### src/rtl/fifo_rd_drain.sv
// Read-side drain for fifo_async: issues reads, absorbs read latency in a 2-entry skid buffer.
// Define FIFO_RD_CNT_EN to add rd_word_cnt, a wrapping count of words accepted downstream.
module fifo_rd_drain #(
   parameter int WIDTH     = 8,
   parameter int BURST_LEN = 8
) (
   input  logic             rd_clk,
   input  logic             rrst,
   input  logic             enable,
   input  logic             fifo_empty,
   output logic             fifo_rd_en,
   input  logic [WIDTH-1:0] fifo_rd_data,
   output logic [WIDTH-1:0] out_data,
   output logic             out_valid,
   input  logic             out_ready,
   output logic             out_last,
`ifdef FIFO_RD_CNT_EN
   output logic [15:0]      rd_word_cnt,
`endif
   output logic             busy
);

   localparam int IDX_W = (BURST_LEN > 1) ? $clog2(BURST_LEN) : 1;
   localparam logic [IDX_W-1:0] LAST_IDX = IDX_W'(BURST_LEN - 1);

   typedef enum logic [1:0] {
      ST_IDLE  = 2'd0,
      ST_RUN   = 2'd1,
      ST_DRAIN = 2'd2
   } state_t;

   state_t             state_r;
   state_t             state_nxt_s;
   logic [WIDTH-1:0]   head_r;
   logic [WIDTH-1:0]   tail_r;
   logic [WIDTH-1:0]   head_nxt_s;
   logic [WIDTH-1:0]   tail_nxt_s;
   logic [1:0]         occ_r;
   logic [1:0]         occ_mid_s;
   logic [1:0]         occ_nxt_s;
   logic               inflight_r;
   logic [IDX_W-1:0]   idx_r;
   logic               pop_s;
   logic               rd_en_s;
   logic [2:0]         level_s;

   // Read issue: the projected fill after this cycle's pop must leave room for the new word
   always_comb begin
      pop_s   = (occ_r != 2'd0) & out_ready;
      level_s = {1'b0, occ_r} + {2'b00, inflight_r} - {2'b00, pop_s};
      rd_en_s = (state_r == ST_RUN) & ~fifo_empty & (level_s < 3'd2);
   end

   // Skid buffer next state: pop shifts tail to head, then the returning word lands behind it
   always_comb begin
      head_nxt_s = head_r;
      tail_nxt_s = tail_r;
      occ_mid_s  = occ_r;
      occ_nxt_s  = occ_r;
      if (pop_s) begin
         head_nxt_s = tail_r;
         occ_mid_s  = occ_r - 2'd1;
      end else begin
         occ_mid_s  = occ_r;
      end
      if (inflight_r) begin
         if (occ_mid_s == 2'd0) begin
            head_nxt_s = fifo_rd_data;
         end else begin
            tail_nxt_s = fifo_rd_data;
         end
         occ_nxt_s = occ_mid_s + 2'd1;
      end else begin
         occ_nxt_s = occ_mid_s;
      end
   end

   // Control FSM next state; DRAIN only retires once nothing is buffered or returning
   always_comb begin
      state_nxt_s = state_r;
      case (state_r)
         ST_IDLE: begin
            if (enable) state_nxt_s = ST_RUN;
            else        state_nxt_s = ST_IDLE;
         end
         ST_RUN: begin
            if (!enable) state_nxt_s = ST_DRAIN;
            else         state_nxt_s = ST_RUN;
         end
         ST_DRAIN: begin
            if (enable)                                 state_nxt_s = ST_RUN;
            else if (!inflight_r && (occ_r == 2'd0))    state_nxt_s = ST_IDLE;
            else                                        state_nxt_s = ST_DRAIN;
         end
         default: state_nxt_s = ST_IDLE;
      endcase
   end

   // State, buffer and burst index registers; a read in flight at reset is dropped
   always_ff @(posedge rd_clk) begin
      if (rrst) begin
         state_r    <= ST_IDLE;
         head_r     <= {WIDTH{1'b0}};
         tail_r     <= {WIDTH{1'b0}};
         occ_r      <= 2'd0;
         inflight_r <= 1'b0;
         idx_r      <= {IDX_W{1'b0}};
      end else begin
         state_r    <= state_nxt_s;
         head_r     <= head_nxt_s;
         tail_r     <= tail_nxt_s;
         occ_r      <= occ_nxt_s;
         inflight_r <= rd_en_s;
         if (pop_s) begin
            idx_r <= (idx_r == LAST_IDX) ? {IDX_W{1'b0}} : idx_r + IDX_W'(1);
         end else begin
            idx_r <= idx_r;
         end
      end
   end

`ifdef FIFO_RD_CNT_EN
   logic [15:0] rd_word_cnt_r;

   // Running count of accepted words, wraps naturally at 16 bits
   always_ff @(posedge rd_clk) begin
      if (rrst) begin
         rd_word_cnt_r <= 16'd0;
      end else if (pop_s) begin
         rd_word_cnt_r <= rd_word_cnt_r + 16'd1;
      end else begin
         rd_word_cnt_r <= rd_word_cnt_r;
      end
   end

   assign rd_word_cnt = rd_word_cnt_r;
`endif

   assign fifo_rd_en = rd_en_s;
   assign out_data   = head_r;
   assign out_valid  = (occ_r != 2'd0);
   assign out_last   = (occ_r != 2'd0) & (idx_r == LAST_IDX);
   assign busy       = (state_r != ST_IDLE);

endmodule

### config.mk
export PLATFORM = asap7
export DESIGN_NAME = fifo_rd_drain
export DESIGN_NICKNAME = d
export VERILOG_FILES = /design/src/rtl/fifo_rd_drain.sv
export SDC_FILE = /design/constraint.sdc
export NUM_CORES = 1
export LEC_CHECK = 0
export BUFFER_PORTS_ARGS = -buffer_cell BUFx2_ASAP7_75t_R
export CORE_ASPECT_RATIO = 0.9
export CORE_UTILIZATION = 46
export CORNER = TC
export CTS_BUF_LIST = BUFx4_ASAP7_75t_R BUFx8_ASAP7_75t_R
export DETAILED_ROUTE_END_ITERATION = 12
export PLACE_DENSITY = 0.74
export SYNTH_ARGS = -nofsm -noshare
export SYNTH_HDL_FRONTEND = slang
export SYNTH_SLANG_ARGS = --single-unit
### constraint.sdc
# times in ps, capacitances in fF
create_clock -name rd_clk -period 710 [get_ports rd_clk]
set_input_delay 142 -clock rd_clk [delete_from_list [all_inputs] [get_ports rd_clk]]
set_output_delay 142 -clock rd_clk [all_outputs]
set_load 5 [all_outputs]
### asap7_excerpts/config.mk
# Excerpt of asap7/config.mk
# The design's config.mk overrides what is set with ?=.
export DONT_USE_CELLS          = *x1p*_ASAP7* *xp*_ASAP7*
export DONT_USE_CELLS          += SDF* ICG*
export IO_PLACER_H             ?= M4
export IO_PLACER_V             ?= M5
export MIN_ROUTING_LAYER       ?= M2
export MIN_CLK_ROUTING_LAYER   ?= M4
export MAX_ROUTING_LAYER       ?= M7
### asap7_excerpts/tech.lef
# Excerpt of asap7/lef/asap7_tech_1x_201209.lef
LAYER M2
  TYPE ROUTING ;
  DIRECTION HORIZONTAL ;
  WIDTH 0.018 ;
  PITCH 0.045 0.036 ;
END M2
LAYER M3
  TYPE ROUTING ;
  DIRECTION VERTICAL ;
  PITCH 0.036 ;
  WIDTH 0.018 ;
END M3
LAYER M4
  TYPE ROUTING ;
  DIRECTION HORIZONTAL ;
  PITCH 0.048 ;
  WIDTH 0.024 ;
END M4
LAYER M5
  TYPE ROUTING ;
  DIRECTION VERTICAL ;
  PITCH 0.048 ;
  WIDTH 0.024 ;
END M5
LAYER M6
  TYPE ROUTING ;
  DIRECTION HORIZONTAL ;
  PITCH 0.064 ;
  WIDTH 0.032 ;
END M6
LAYER M7
  TYPE ROUTING ;
  DIRECTION VERTICAL ;
  PITCH 0.064 ;
  WIDTH 0.032 ;
  TYPE ROUTING ;
  DIRECTION VERTICAL ;
END M7
# Excerpt of asap7/lef/asap7sc7p5t_28_R_1x_220121a.lef
SITE asap7sc7p5t
  CLASS CORE ;
  SIZE 0.054 BY 0.270 ;
END asap7sc7p5t
### asap7_excerpts/setRC.tcl
# Excerpt of asap7/setRC.tcl
# kohm/um and fF/um, for estimates until the routed wires are extracted.
set_layer_rc -layer M2 -resistance 4.62311E-02 -capacitance 1.84542E-01
set_layer_rc -layer M3 -resistance 3.63251E-02 -capacitance 1.53955E-01
set_layer_rc -layer M4 -resistance 2.03083E-02 -capacitance 1.89434E-01
set_layer_rc -layer M5 -resistance 1.93005E-02 -capacitance 1.71593E-01
set_layer_rc -layer M6 -resistance 1.18619E-02 -capacitance 1.76146E-01
set_layer_rc -layer M7 -resistance 1.25311E-02 -capacitance 1.47030E-01
set_wire_rc -signal -resistance 3.23151E-02 -capacitance 1.73323E-01
set_wire_rc -clock -resistance 5.13971E-02 -capacitance 1.44549E-01
### asap7_excerpts/cells.lib
/* Parts of the Liberty data used for synthesis and timing (excerpt, values as in the source).
   Cells: for some kinds of gate, the type with the most total area after synthesis (run 1). It also
   covers part of the worst setup path after layout (run 1). Some of that path's arcs have their
   delay table, with only the index points near the path's slews and loads. Further tables are
   examples, with their first few index points only. Units and nominal conditions, the same in each
   file, are given once. Everything else is left out. */
/* asap7/lib/NLDM/asap7sc7p5t_AO_RVT_TT_nldm_211120.lib.gz */
library (asap7sc7p5t_AO_RVT_TT_nldm_211120) {
  delay_model : table_lookup;
  capacitive_load_unit (1,ff);
  leakage_power_unit : "1pW";
  time_unit : "1ps";
  voltage_unit : "1V";
  input_threshold_pct_fall : 50;
  input_threshold_pct_rise : 50;
  nom_temperature : 25;
  nom_voltage : 0.7;
  output_threshold_pct_fall : 50;
  output_threshold_pct_rise : 50;
  slew_lower_threshold_pct_fall : 10;
  slew_lower_threshold_pct_rise : 10;
  slew_upper_threshold_pct_fall : 90;
  slew_upper_threshold_pct_rise : 90;
  operating_conditions (PVT_0P7V_25C) {
    process : 1;
    temperature : 25;
    voltage : 0.7;
  }
  cell (AOI211x1_ASAP7_75t_R) {
    area : 0.17496;
    leakage_power () {
      value : 89.8689;
    }
    pin (Y) {
      direction : output;
      function : "(!A1 * !B * !C) + (!A2 * !B * !C)";
    }
    pin (A1) {
      direction : input;
      capacitance : 0.821352;
    }
    pin (A2) {
      direction : input;
      capacitance : 0.905058;
    }
    pin (B) {
      direction : input;
      capacitance : 0.880672;
    }
    pin (C) {
      direction : input;
      capacitance : 0.96419;
    }
  }
}
/* asap7/lib/NLDM/asap7sc7p5t_INVBUF_RVT_TT_nldm_220122.lib.gz */
library (asap7sc7p5t_INVBUF_RVT_TT_nldm_211120) {
  lu_table_template (delay_template_7x7_x1) {
    variable_1 : input_net_transition;
    variable_2 : total_output_net_capacitance;
  }
  cell (BUFx2_ASAP7_75t_R) {
    area : 0.0729;
    pin (Y) {
      direction : output;
      function : "A";
      timing () {
        related_pin : "A";
        timing_sense : positive_unate;
        timing_type : combinational;
        cell_rise (delay_template_7x7_x1) {
          index_1 ("5, 10, 20, 40");
          index_2 ("1.44, 2.88, 5.76, 11.52, 23.04");
          values ( \
            "17.1391, 20.4947, 26.5415, 38.1179, 60.9729", \
            "18.9382, 22.2233, 28.3809, 39.8884, 62.7182", \
            "22.2077, 25.515, 31.5351, 43.0399, 65.9169", \
            "27.6291, 31.04, 37.1229, 48.6769, 71.4952" \
          );
        }
      }
    }
    pin (A) {
      direction : input;
      capacitance : 0.534279;
    }
  }
}
/* asap7/lib/NLDM/asap7sc7p5t_OA_RVT_TT_nldm_211120.lib.gz */
library (asap7sc7p5t_OA_RVT_TT_nldm_211120) {
  lu_table_template (delay_template_7x7_x1) {
    variable_1 : input_net_transition;
    variable_2 : total_output_net_capacitance;
  }
  cell (OA21x2_ASAP7_75t_R) {
    area : 0.10206;
    pin (Y) {
      direction : output;
      function : "(A1 * B) + (A2 * B)";
      timing () {
        related_pin : "A2";
        timing_sense : positive_unate;
        timing_type : combinational;
        cell_rise (delay_template_7x7_x1) {
          index_1 ("40, 80");
          index_2 ("2.88, 5.76, 11.52, 23.04");
          values ( \
            "34.2161, 40.6171, 52.3912, 75.3931", \
            "41.3087, 47.7612, 59.6693, 82.7728" \
          );
        }
      }
    }
    pin (A1) {
      direction : input;
      capacitance : 0.554684;
    }
    pin (A2) {
      direction : input;
      capacitance : 0.584891;
    }
    pin (B) {
      direction : input;
      capacitance : 0.572654;
    }
  }
}
/* asap7/lib/NLDM/asap7sc7p5t_SEQ_RVT_TT_nldm_220123.lib */
library (asap7sc7p5t_SEQ_RVT_TT_nldm_220123) {
  power_lut_template (passive_power_template_7x1) {
    variable_1 : input_transition_time;
  }
  cell (DFFHQNx1_ASAP7_75t_R) {
    area : 0.2916;
    leakage_power () {
      value : 229.737;
    }
    pin (QN) {
      direction : output;
      function : "IQN";
    }
    pin (CLK) {
      direction : input;
      capacitance : 0.474736;
      internal_power () {
        when : "(!D * !QN)";
        fall_power (passive_power_template_7x1) {
          index_1 ("5, 10, 20");
          values ( \
            "0.573837, 0.570405, 0.564506" \
          );
        }
      }
    }
    pin (D) {
      direction : input;
      capacitance : 0.558822;
    }
    ff (IQN,IQNN) {
      clocked_on : "CLK";
      next_state : "!D";
    }
  }
}
/* asap7/lib/NLDM/asap7sc7p5t_SIMPLE_RVT_TT_nldm_211120.lib.gz */
library (asap7sc7p5t_SIMPLE_RVT_TT_nldm_211120) {
  lu_table_template (delay_template_7x7_x1) {
    variable_1 : input_net_transition;
    variable_2 : total_output_net_capacitance;
  }
  power_lut_template (power_template_7x7_x1) {
    variable_1 : input_transition_time;
    variable_2 : total_output_net_capacitance;
  }
  cell (AND3x1_ASAP7_75t_R) {
    area : 0.08748;
    leakage_power () {
      value : 100.76;
    }
    pin (Y) {
      direction : output;
      function : "(A * B * C)";
      internal_power () {
        related_pin : "C";
        rise_power (power_template_7x7_x1) {
          index_1 ("5, 10");
          index_2 ("0.72, 1.44");
          values ( \
            "0.0961498, 0.100344", \
            "0.092988, 0.09699" \
          );
        }
      }
    }
    pin (A) {
      direction : input;
      capacitance : 0.589755;
    }
    pin (B) {
      direction : input;
      capacitance : 0.553015;
    }
    pin (C) {
      direction : input;
      capacitance : 0.55229;
    }
  }
  cell (AND5x2_ASAP7_75t_R) {
    area : 0.2916;
    pin (Y) {
      direction : output;
      function : "(A * B * C * D * E)";
      timing () {
        related_pin : "D";
        timing_sense : positive_unate;
        timing_type : combinational;
        cell_rise (delay_template_7x7_x1) {
          index_1 ("20, 40");
          index_2 ("5.76, 11.52");
          values ( \
            "52.8136, 65.9323", \
            "56.3704, 69.4962" \
          );
        }
      }
    }
    pin (A) {
      direction : input;
      capacitance : 0.997415;
    }
    pin (B) {
      direction : input;
      capacitance : 0.948971;
    }
    pin (C) {
      direction : input;
      capacitance : 0.977818;
    }
    pin (D) {
      direction : input;
      capacitance : 0.947618;
    }
    pin (E) {
      direction : input;
      capacitance : 0.934934;
    }
  }
  cell (OR2x6_ASAP7_75t_R) {
    area : 0.17496;
    pin (Y) {
      direction : output;
      function : "(A) + (B)";
      timing () {
        related_pin : "B";
        timing_sense : positive_unate;
        timing_type : combinational;
        cell_rise (delay_template_7x7_x1) {
          index_1 ("40, 80");
          index_2 ("5.76, 11.52, 23.04");
          values ( \
            "34.4032, 38.8947, 47.0527", \
            "43.5883, 48.3014, 56.5471" \
          );
        }
      }
    }
    pin (A) {
      direction : input;
      capacitance : 1.01676;
    }
    pin (B) {
      direction : input;
      capacitance : 1.00292;
    }
  }
}
# The excerpt's cells in the synthesized netlist (run 1)

Instances and area:

| library cell     | number | area (sq um) |
|---|---|---|
| DFFHQNx1         | 24     | 6.998 |
| AND3x1           | 19     | 1.662 |
| AOI211x1         | 8      | 1.400 |
| OA21x2           | 9      | 0.919 |
| AND5x2           | 1      | 0.292 |
| BUFx2            | 4      | 0.292 |
| OR2x6            | 1      | 0.175 |
| other types (16) | 62     | 5.686 |
| total            | 128    | 17.423 |

# Slew, load and delay along the final worst setup path (run 1)

Extracted parasitics: loads include the wires, and delays are computed at the effective capacitance, not at the whole load.

Kind: input-to-output
Arrival at the input port: 142.0 ps

Arc by arc:

| library cell | arc     | transitions  | input wire delay (ps) | slew at the input (ps) | output load (fF) | cell delay (ps) | output arrival (ps) |
|---|---|---|---|---|---|---|---|
| BUFx2        | A -> Y  | rise -> rise | 0.0                   | 0.1                    | 11.35            | 34.7            | 176.7 |
| OA21x2       | A2 -> Y | rise -> rise | 2.0                   | 57.1                   | 7.84             | 47.6            | 226.3 |
| OR2x6        | B -> Y  | rise -> rise | 0.5                   | 41.4                   | 15.19            | 40.9            | 267.7 |
| AND5x2       | D -> Y  | rise -> rise | 0.5                   | 30.7                   | 1.66             | 45.4            | 313.5 |
| BUFx2        | A -> Y  | rise -> rise | 0.1                   | 17.9                   | 5.15             | 29.3            | 343.0 |

Arrival time: 343.4 ps
Required time: 568.0 ps
Setup slack: 224.6 ps

==> flow_summary.json, run 1 <==
{
  "finalNonFillerCells": 189,
  "vias_per_cell": 6.317,
  "htreeDepth": 1,
  "cp-start-kind": "input pin",
  "finalSetupViolCount": 0,
  "die_area_sq_um": 66.52,
  "layout_common_cells": "DFFHQNx1 (24), BUFx2 (24), AND3x1 (19)",
  "holdPathStages": 2,
  "drc": 0,
  "hold_path_end": "idx_r[1]$_SDFFE_PP0P_",
  "worstHoldStart": "idx_r[1]$_SDFFE_PP0P_",
  "r2r_start": "occ_r[1]$_SDFF_PP0_",
  "grt_usage_pct": 5.600,
  "fin_nets": 161,
  "tns_ps": 0,
  "critPathKind": "in -> out",
  "synth_top_area_share_pct": 40.17,
  "placed_area_sq_um": 19.32,
  "final_util_pct": 54.06,
  "worst-path-max-fanout": 17,
  "clk_pin_slew_ps": 26,
  "routed_wl_um": 290,
  "grt_first_pass_wirelength_um": 469,
  "routabilityCongestion": 0.4783,
  "grt_pass1_vias": 1117,
  "gr-usage-m4_pct": 1.997,
  "num_io_pins": 25,
  "gr-usage-m2_pct": 12.41,
  "synthFlopType": "DFFHQNx1",
  "max-slew-margin-rel_pct": 53.51,
  "num_vias": 1194,
  "grt.busiest_layer": "M2",
  "period_minus_slack_ps": 485.4,
  "arrival_ps": 343,
  "hold_buffers": 0,
  "tightest_slew_ps": 148.8,
  "drtIter0Drc": 39,
  "reg2reg_to": "occ_r[0]$_SDFF_PP0_",
  "coreArea_sq_um": 36.44,
  "root_buffer": "BUFx4",
  "fmax_ghz": 2.060,
  "power_density_nw_per_um2": 3933,
  "rsz0062_at_grt": "no",
  "r2r_slack_ps": 422,
  "drive_gt1_share_pct": 38.10,
  "hold_viol_final": 0,
  "num_antenna_cells": 0,
  "io_buffers": 24,
  "cts_made_buffers": 3,
  "syn_area_sq_um": 17.42,
  "synth.distinct_cells": 23,
  "async_flop_share_pct": 0,
  "yosysWarningCount": 1,
  "required_ps": 568,
  "drt_first_pass_iters": 2,
  "fin_skew_ps": 2.275,
  "die_h_um": 7.838,
  "wl_per_cell_um": 1.534,
  "slew_violations": 0,
  "overflow": 0,
  "drv_cap": 0,
  "place_inst": 185,
  "yosysTopAreaCell": "DFFHQNx1",
  "rr_worst_depth": 5,
  "ir_drop_mv": 1.347,
  "ys_seq_area_share_pct": 40.17,
  "syn-num-nets": 141,
  "postCtsSetupRepairBufs": 0,
  "row_count": 21,
  "syn_avg_cell_area_sq_um": 0.1361,
  "synth_seq_cells": 24,
  "cp-end-kind": "output port",
  "clock_latency_ps": 53,
  "outcome": "completed",
  "cts_max_path_buffers": 2,
  "use_m3_pct": 10.97,
  "grt_max_degree": 24,
  "synthCells": 128,
  "post_cts_resized": 0,
  "hold_class": "reg -> reg",
  "final_area_sq_um": 19.70,
  "antenna_left": 0,
  "period_share_pct": 68.37,
  "die_width_um": 8.487,
  "area_growth_pct": 13.06,
  "yosys-top-cells-area": "DFFHQNx1 (40%), AND3x1 (9.5%), AOI211x1 (8.0%)",
  "cts_sinks": 24,
  "cts_tree": "done",
  "hpwl_um": 202.7,
  "p_leak_nw": 17.89,
  "start_util_pct": 47.82
}
## critical path: stages
cell and delay (ps):
BUFx2 35, OA21x2 48, OR2x6 41, AND5x2 45, BUFx2 29
## state kept, by name, summed over array words and instances (netlist names)
name,count
tail_r,8
idx_r,3
occ_r,2
state_r,2
out_data,8
inflight_r,1
## where the power goes
part / switching, mW / internal, mW
combinational: 0.00741 / 0.00593
clock: 0.0126 / 0.00830
sequential: 0.00130 / 0.0419
## final cells by class
type	count	area [sq um]
fillers	199	16.74
multi-input cells	78	8.602
flip-flops and latches	24	6.998
repair buffers	24	1.750
well taps	42	1.225
inverters	17	0.7436
clock buffers	3	0.3062
clock inverters	1	0.07290
## metal layers
| layer | vias up | wire length [um] |
|---|---|---|
| M4 | 17 | 28 |
| M6 | 0 | 0 |
| M1 | 475 | - |
| M7 | - | 0 |
| M2 | 618 | 114 |
| M5 | 0 | 14 |
| M3 | 84 | 132 |
## synth_stat cells, drive strengths merged, types with 2 or more instances
cell and count:
NAND2 13, AND2 4, OA211 10, AO21 3, OR4 3, XNOR2 2, BUF 9, OA21 9
AND3 19, AOI211 8, INV 17, DFFHQN 24
## stage by stage
stage	power, mW	hold slack, ps	worst slack, ps
floorplan	0.05597	66.35	279.7
global placement	0.05826	67.99	228.7
detailed placement	0.05837	69.40	225.6
CTS	0.07770	69.63	225.7
global route	0.07963	72.08	217.9
finish	0.07748	69.53	224.6
## logic make-up (layout without fill, tap and decap cells)
| group | after synthesis | after routing | share of synthesized area (%) |
|---|---|---|---|
| buffers and inverters | 26 | 45 | 10.46 |
| AOI/OAI and AO/OA | 31 | 31 | 22.18 |
| and+or+nand+nor | 44 | 44 | 24.44 |
| DFF | 24 | 24 | 40.17 |
| xor gates and xnor gates | 3 | 3 | 2.762 |
## worst max path at each step
| stage | start | to | slack (ps) | cells after the start |
|---|---|---|---|---|
| after CTS | out_ready | fifo_rd_en | 226 | 5 |
| after global placement | out_ready | fifo_rd_en | 229 | 5 |
| after detailed placement | out_ready | fifo_rd_en | 226 | 5 |
| after global routing | out_ready | fifo_rd_en | 218 | 5 |
| after floorplan | out_ready | fifo_rd_en | 280 | 6 |
| final | out_ready | fifo_rd_en | 225 | 5 |
(Power assumes the default switching activity.)
==> run 2: changes to the inputs <==
ABC_AREA = 1   (was default)
PLACE_DENSITY = 0.73   (was 0.74)
clock period = 475 ps   (was 710 ps; I/O delays follow)
==> run 2 against run 1 <==
  * Global-route usage rose by 0.26 points
  * Count of clock-buffer cells in the layout rose by 1
  * Sequential share of layout area fell by 5.9 points
  * Worst hold slack got worse by 11 ps
  * Highest routed layer unchanged
  * Register-to-register slack got worse by 220 ps
  * Critical endpoint unchanged
==> flow_summary.json, run 2 <==
{
  "hold_viol_final": 0,
  "routed_wl_um": 321,
  "fmax_ghz": 2.841,
  "fin_skew_ps": 2.671,
  "htreeDepth": 1,
  "num_antenna_cells": 0,
  "drtIter0Drc": 26,
  "synthCells": 167,
  "cts_tree": "done",
  "synth_common_cells": "INVx1 (35), NOR2x1 (27), DFFHQNx1 (24)",
  "area_growth_pct": 14.09,
  "pwr-share-comb_pct": 12.1,
  "root_buffer": "BUFx4",
  "p_leak_nw": 19.75,
  "power_mw": 0.1109,
  "hold_class": "reg -> reg",
  "cts_max_path_buffers": 2,
  "final_util_pct": 54.15,
  "nFillCells": 233,
  "outcome": "completed",
  "period_minus_slack_ps": 352.0,
  "critPathKind": "in -> out",
  "yosys-top-cells-area": "DFFHQNx1 (34%), NOR2x1 (11%), INVx1 (7.4%)",
  "wl_per_cell_um": 1.360,
  "p_sw_share_pct": 24.70,
  "arrival_ps": 257,
  "die_area_sq_um": 75.84,
  "synthFlopType": "DFFHQNx1",
  "yosysTopAreaCell": "DFFHQNx1",
  "cp-end-kind": "output port",
  "layout_common_cells": "INVx1 (35), NOR2x1 (27), DFFHQNx1 (24), BUFx2 (24), NAND2x1 (15)",
  "seqPwrFrac_pct": 55.0,
  "required_ps": 380,
  "synth_seq_cells": 24,
  "crit_family": "buffers and inverters",
  "num_io_pins": 25,
  "num_vias": 1294,
  "grt_max_degree": 22,
  "power_density_nw_per_um2": 4697,
  "clock_latency_ps": 54,
  "grt_pass1_vias": 1305,
  "tightest_slew_ps": 127.6,
  "drive_gt1_share_pct": 22.11,
  "hpwl_um": 255.5,
  "worst-path-max-fanout": 13,
  "vias_per_cell": 5.483,
  "final_common_cell": "INVx1",
  "hold_buffers": 0,
  "yosys.cell_count.top_type": "INVx1",
  "overflow": 0,
  "max-slew-margin-rel_pct": 60.12,
  "synth_top_area_share_pct": 33.83,
  "post_cts_resized": 0,
  "path_cells": "BUFx2 > NAND2x1 > AND2x2 > INVx1 > AND3x1 > BUFx2",
  "layout_setup_ws_ps": 123.0,
  "slowest_delay_ps": 43,
  "period_share_pct": 74.09,
  "ir_drop_mv": 1.490,
  "die_width_um": 9.069,
  "io_buffers": 24,
  "die_h_um": 8.362,
  "tns_ps": 0,
  "critPathSlowestCell": "BUFx2",
  "cts_made_buffers": 3,
  "rsz0062_at_grt": "no",
  "routabilityCongestion": 0.4665,
  "switchingPower_mw": 0.02738,
  "postCtsSetupRepairBufs": 0,
  "antenna_left": 0,
  "start_util_pct": 47.46,
  "grt_usage_pct": 5.855,
  "p_int_mw": 0.08347,
  "ys_seq_area_share_pct": 33.83,
  "cts_sinks": 24,
  "path_buf_inv": 3,
  "fin_nets": 204,
  "critPathMostFrequentCell": "BUFx2",
  "drt_first_pass_iters": 2,
  "slew_violations": 0,
  "place_ws_ps": 123.9,
  "syn_area_sq_um": 20.69,
  "cp-start-kind": "input pin",
  "clkPwrFrac_pct": 33.0,
  "row_count": 23,
  "async_flop_share_pct": 0,
  "syn-num-nets": 180,
  "synth.distinct_cells": 22,
  "grt_first_pass_wirelength_um": 560,
  "finalSetupViolCount": 0,
  "syn_avg_cell_area_sq_um": 0.1239,
  "clk_pin_slew_ps": 26,
  "yosysWarningCount": 1,
  "drv_cap": 0,
  "drc": 0,
  "register_area_sq_um": 6.998,
  "coreArea_sq_um": 43.59,
  "multi_input_area_sq_um": 11.15
}
[run 2: cell types whose count changed in the layout (fill, tap and decap cells not counted), sizes merged, moves of 5 or more]
cell and change:
NOR3 +8, BUF +5, NOR2 +28, AND3 -13, AOI21 +11, INV +17
OA21 -6, NAND3 +8, OA211 -10
[run 2: per-layer routing]
metal / vias up / routed length, um / global-route usage (%)
M1: 562 / - / -
M2: 674 / 126 / 12.31
M3: 43 / 154 / 11.68
M4: 15 / 24 / 2.356
M5: 0 / 16 / 2.271
M6: 0 / 0 / 0
M7: - / 0 / 0
[run 2: final timing paths]
check	from	endpoint	slack [ps]	cells past startpoint
setup / recovery	out_ready	fifo_rd_en	123	6
hold / removal	tail_r[1]$_SDFFE_PP0P_	tail_r[1]$_SDFFE_PP0P_	58	1
setup reg to reg	occ_r[0]$_SDFF_PP0_	out_data[0]$_SDFF_PP0_	206	6
hold reg to reg	tail_r[1]$_SDFFE_PP0P_	tail_r[1]$_SDFFE_PP0P_	58	1
[run 2: logic make-up (layout without fill, tap and decap cells)]
| kind of cell | Yosys count | count (layout) | share of synthesized area (%) |
|---|---|---|---|
| and+or+nand+nor | 73 | 73 | 37.49 |
| buffers and inverters | 44 | 67 | 12.26 |
| AOI/OAI and AO/OA | 26 | 26 | 16.42 |
| DFF | 24 | 24 | 33.83 |
[run 2: per-stage QoR]
stage	cells	hold slack, ps	cell area, sq um
after floorplan	167	56.39	20.69
after global placement	232	58.46	23.12
after detailed placement	232	58.61	23.12
after CTS	236	59.28	23.61
after global routing	236	60.97	23.61
final	236	58.43	23.61
[run 2: final cells by class]
cell class / count / share of cell area, %
Tap cell: 46 / 5.683
Sequential cell: 24 / 29.65
Timing Repair Buffer: 28 / 8.894
Multi-Input combinational cell: 99 / 47.25
Inverter: 35 / 6.485
Clock buffer: 4 / 2.038
[run 2: power groups by stage]
| stage | clock network [mW] | logic (mW) | registers, mW |
|---|---|---|---|
| global placement | 0 | 0.0133 | 0.0635 |
| detailed placement | 0 | 0.0135 | 0.0635 |
| finish | 0.0365 | 0.0134 | 0.0609 |
| floorplan | 0 | 0.0105 | 0.0635 |
| CTS | 0.0371 | 0.0135 | 0.0609 |
| global route | 0.0388 | 0.0140 | 0.0609 |
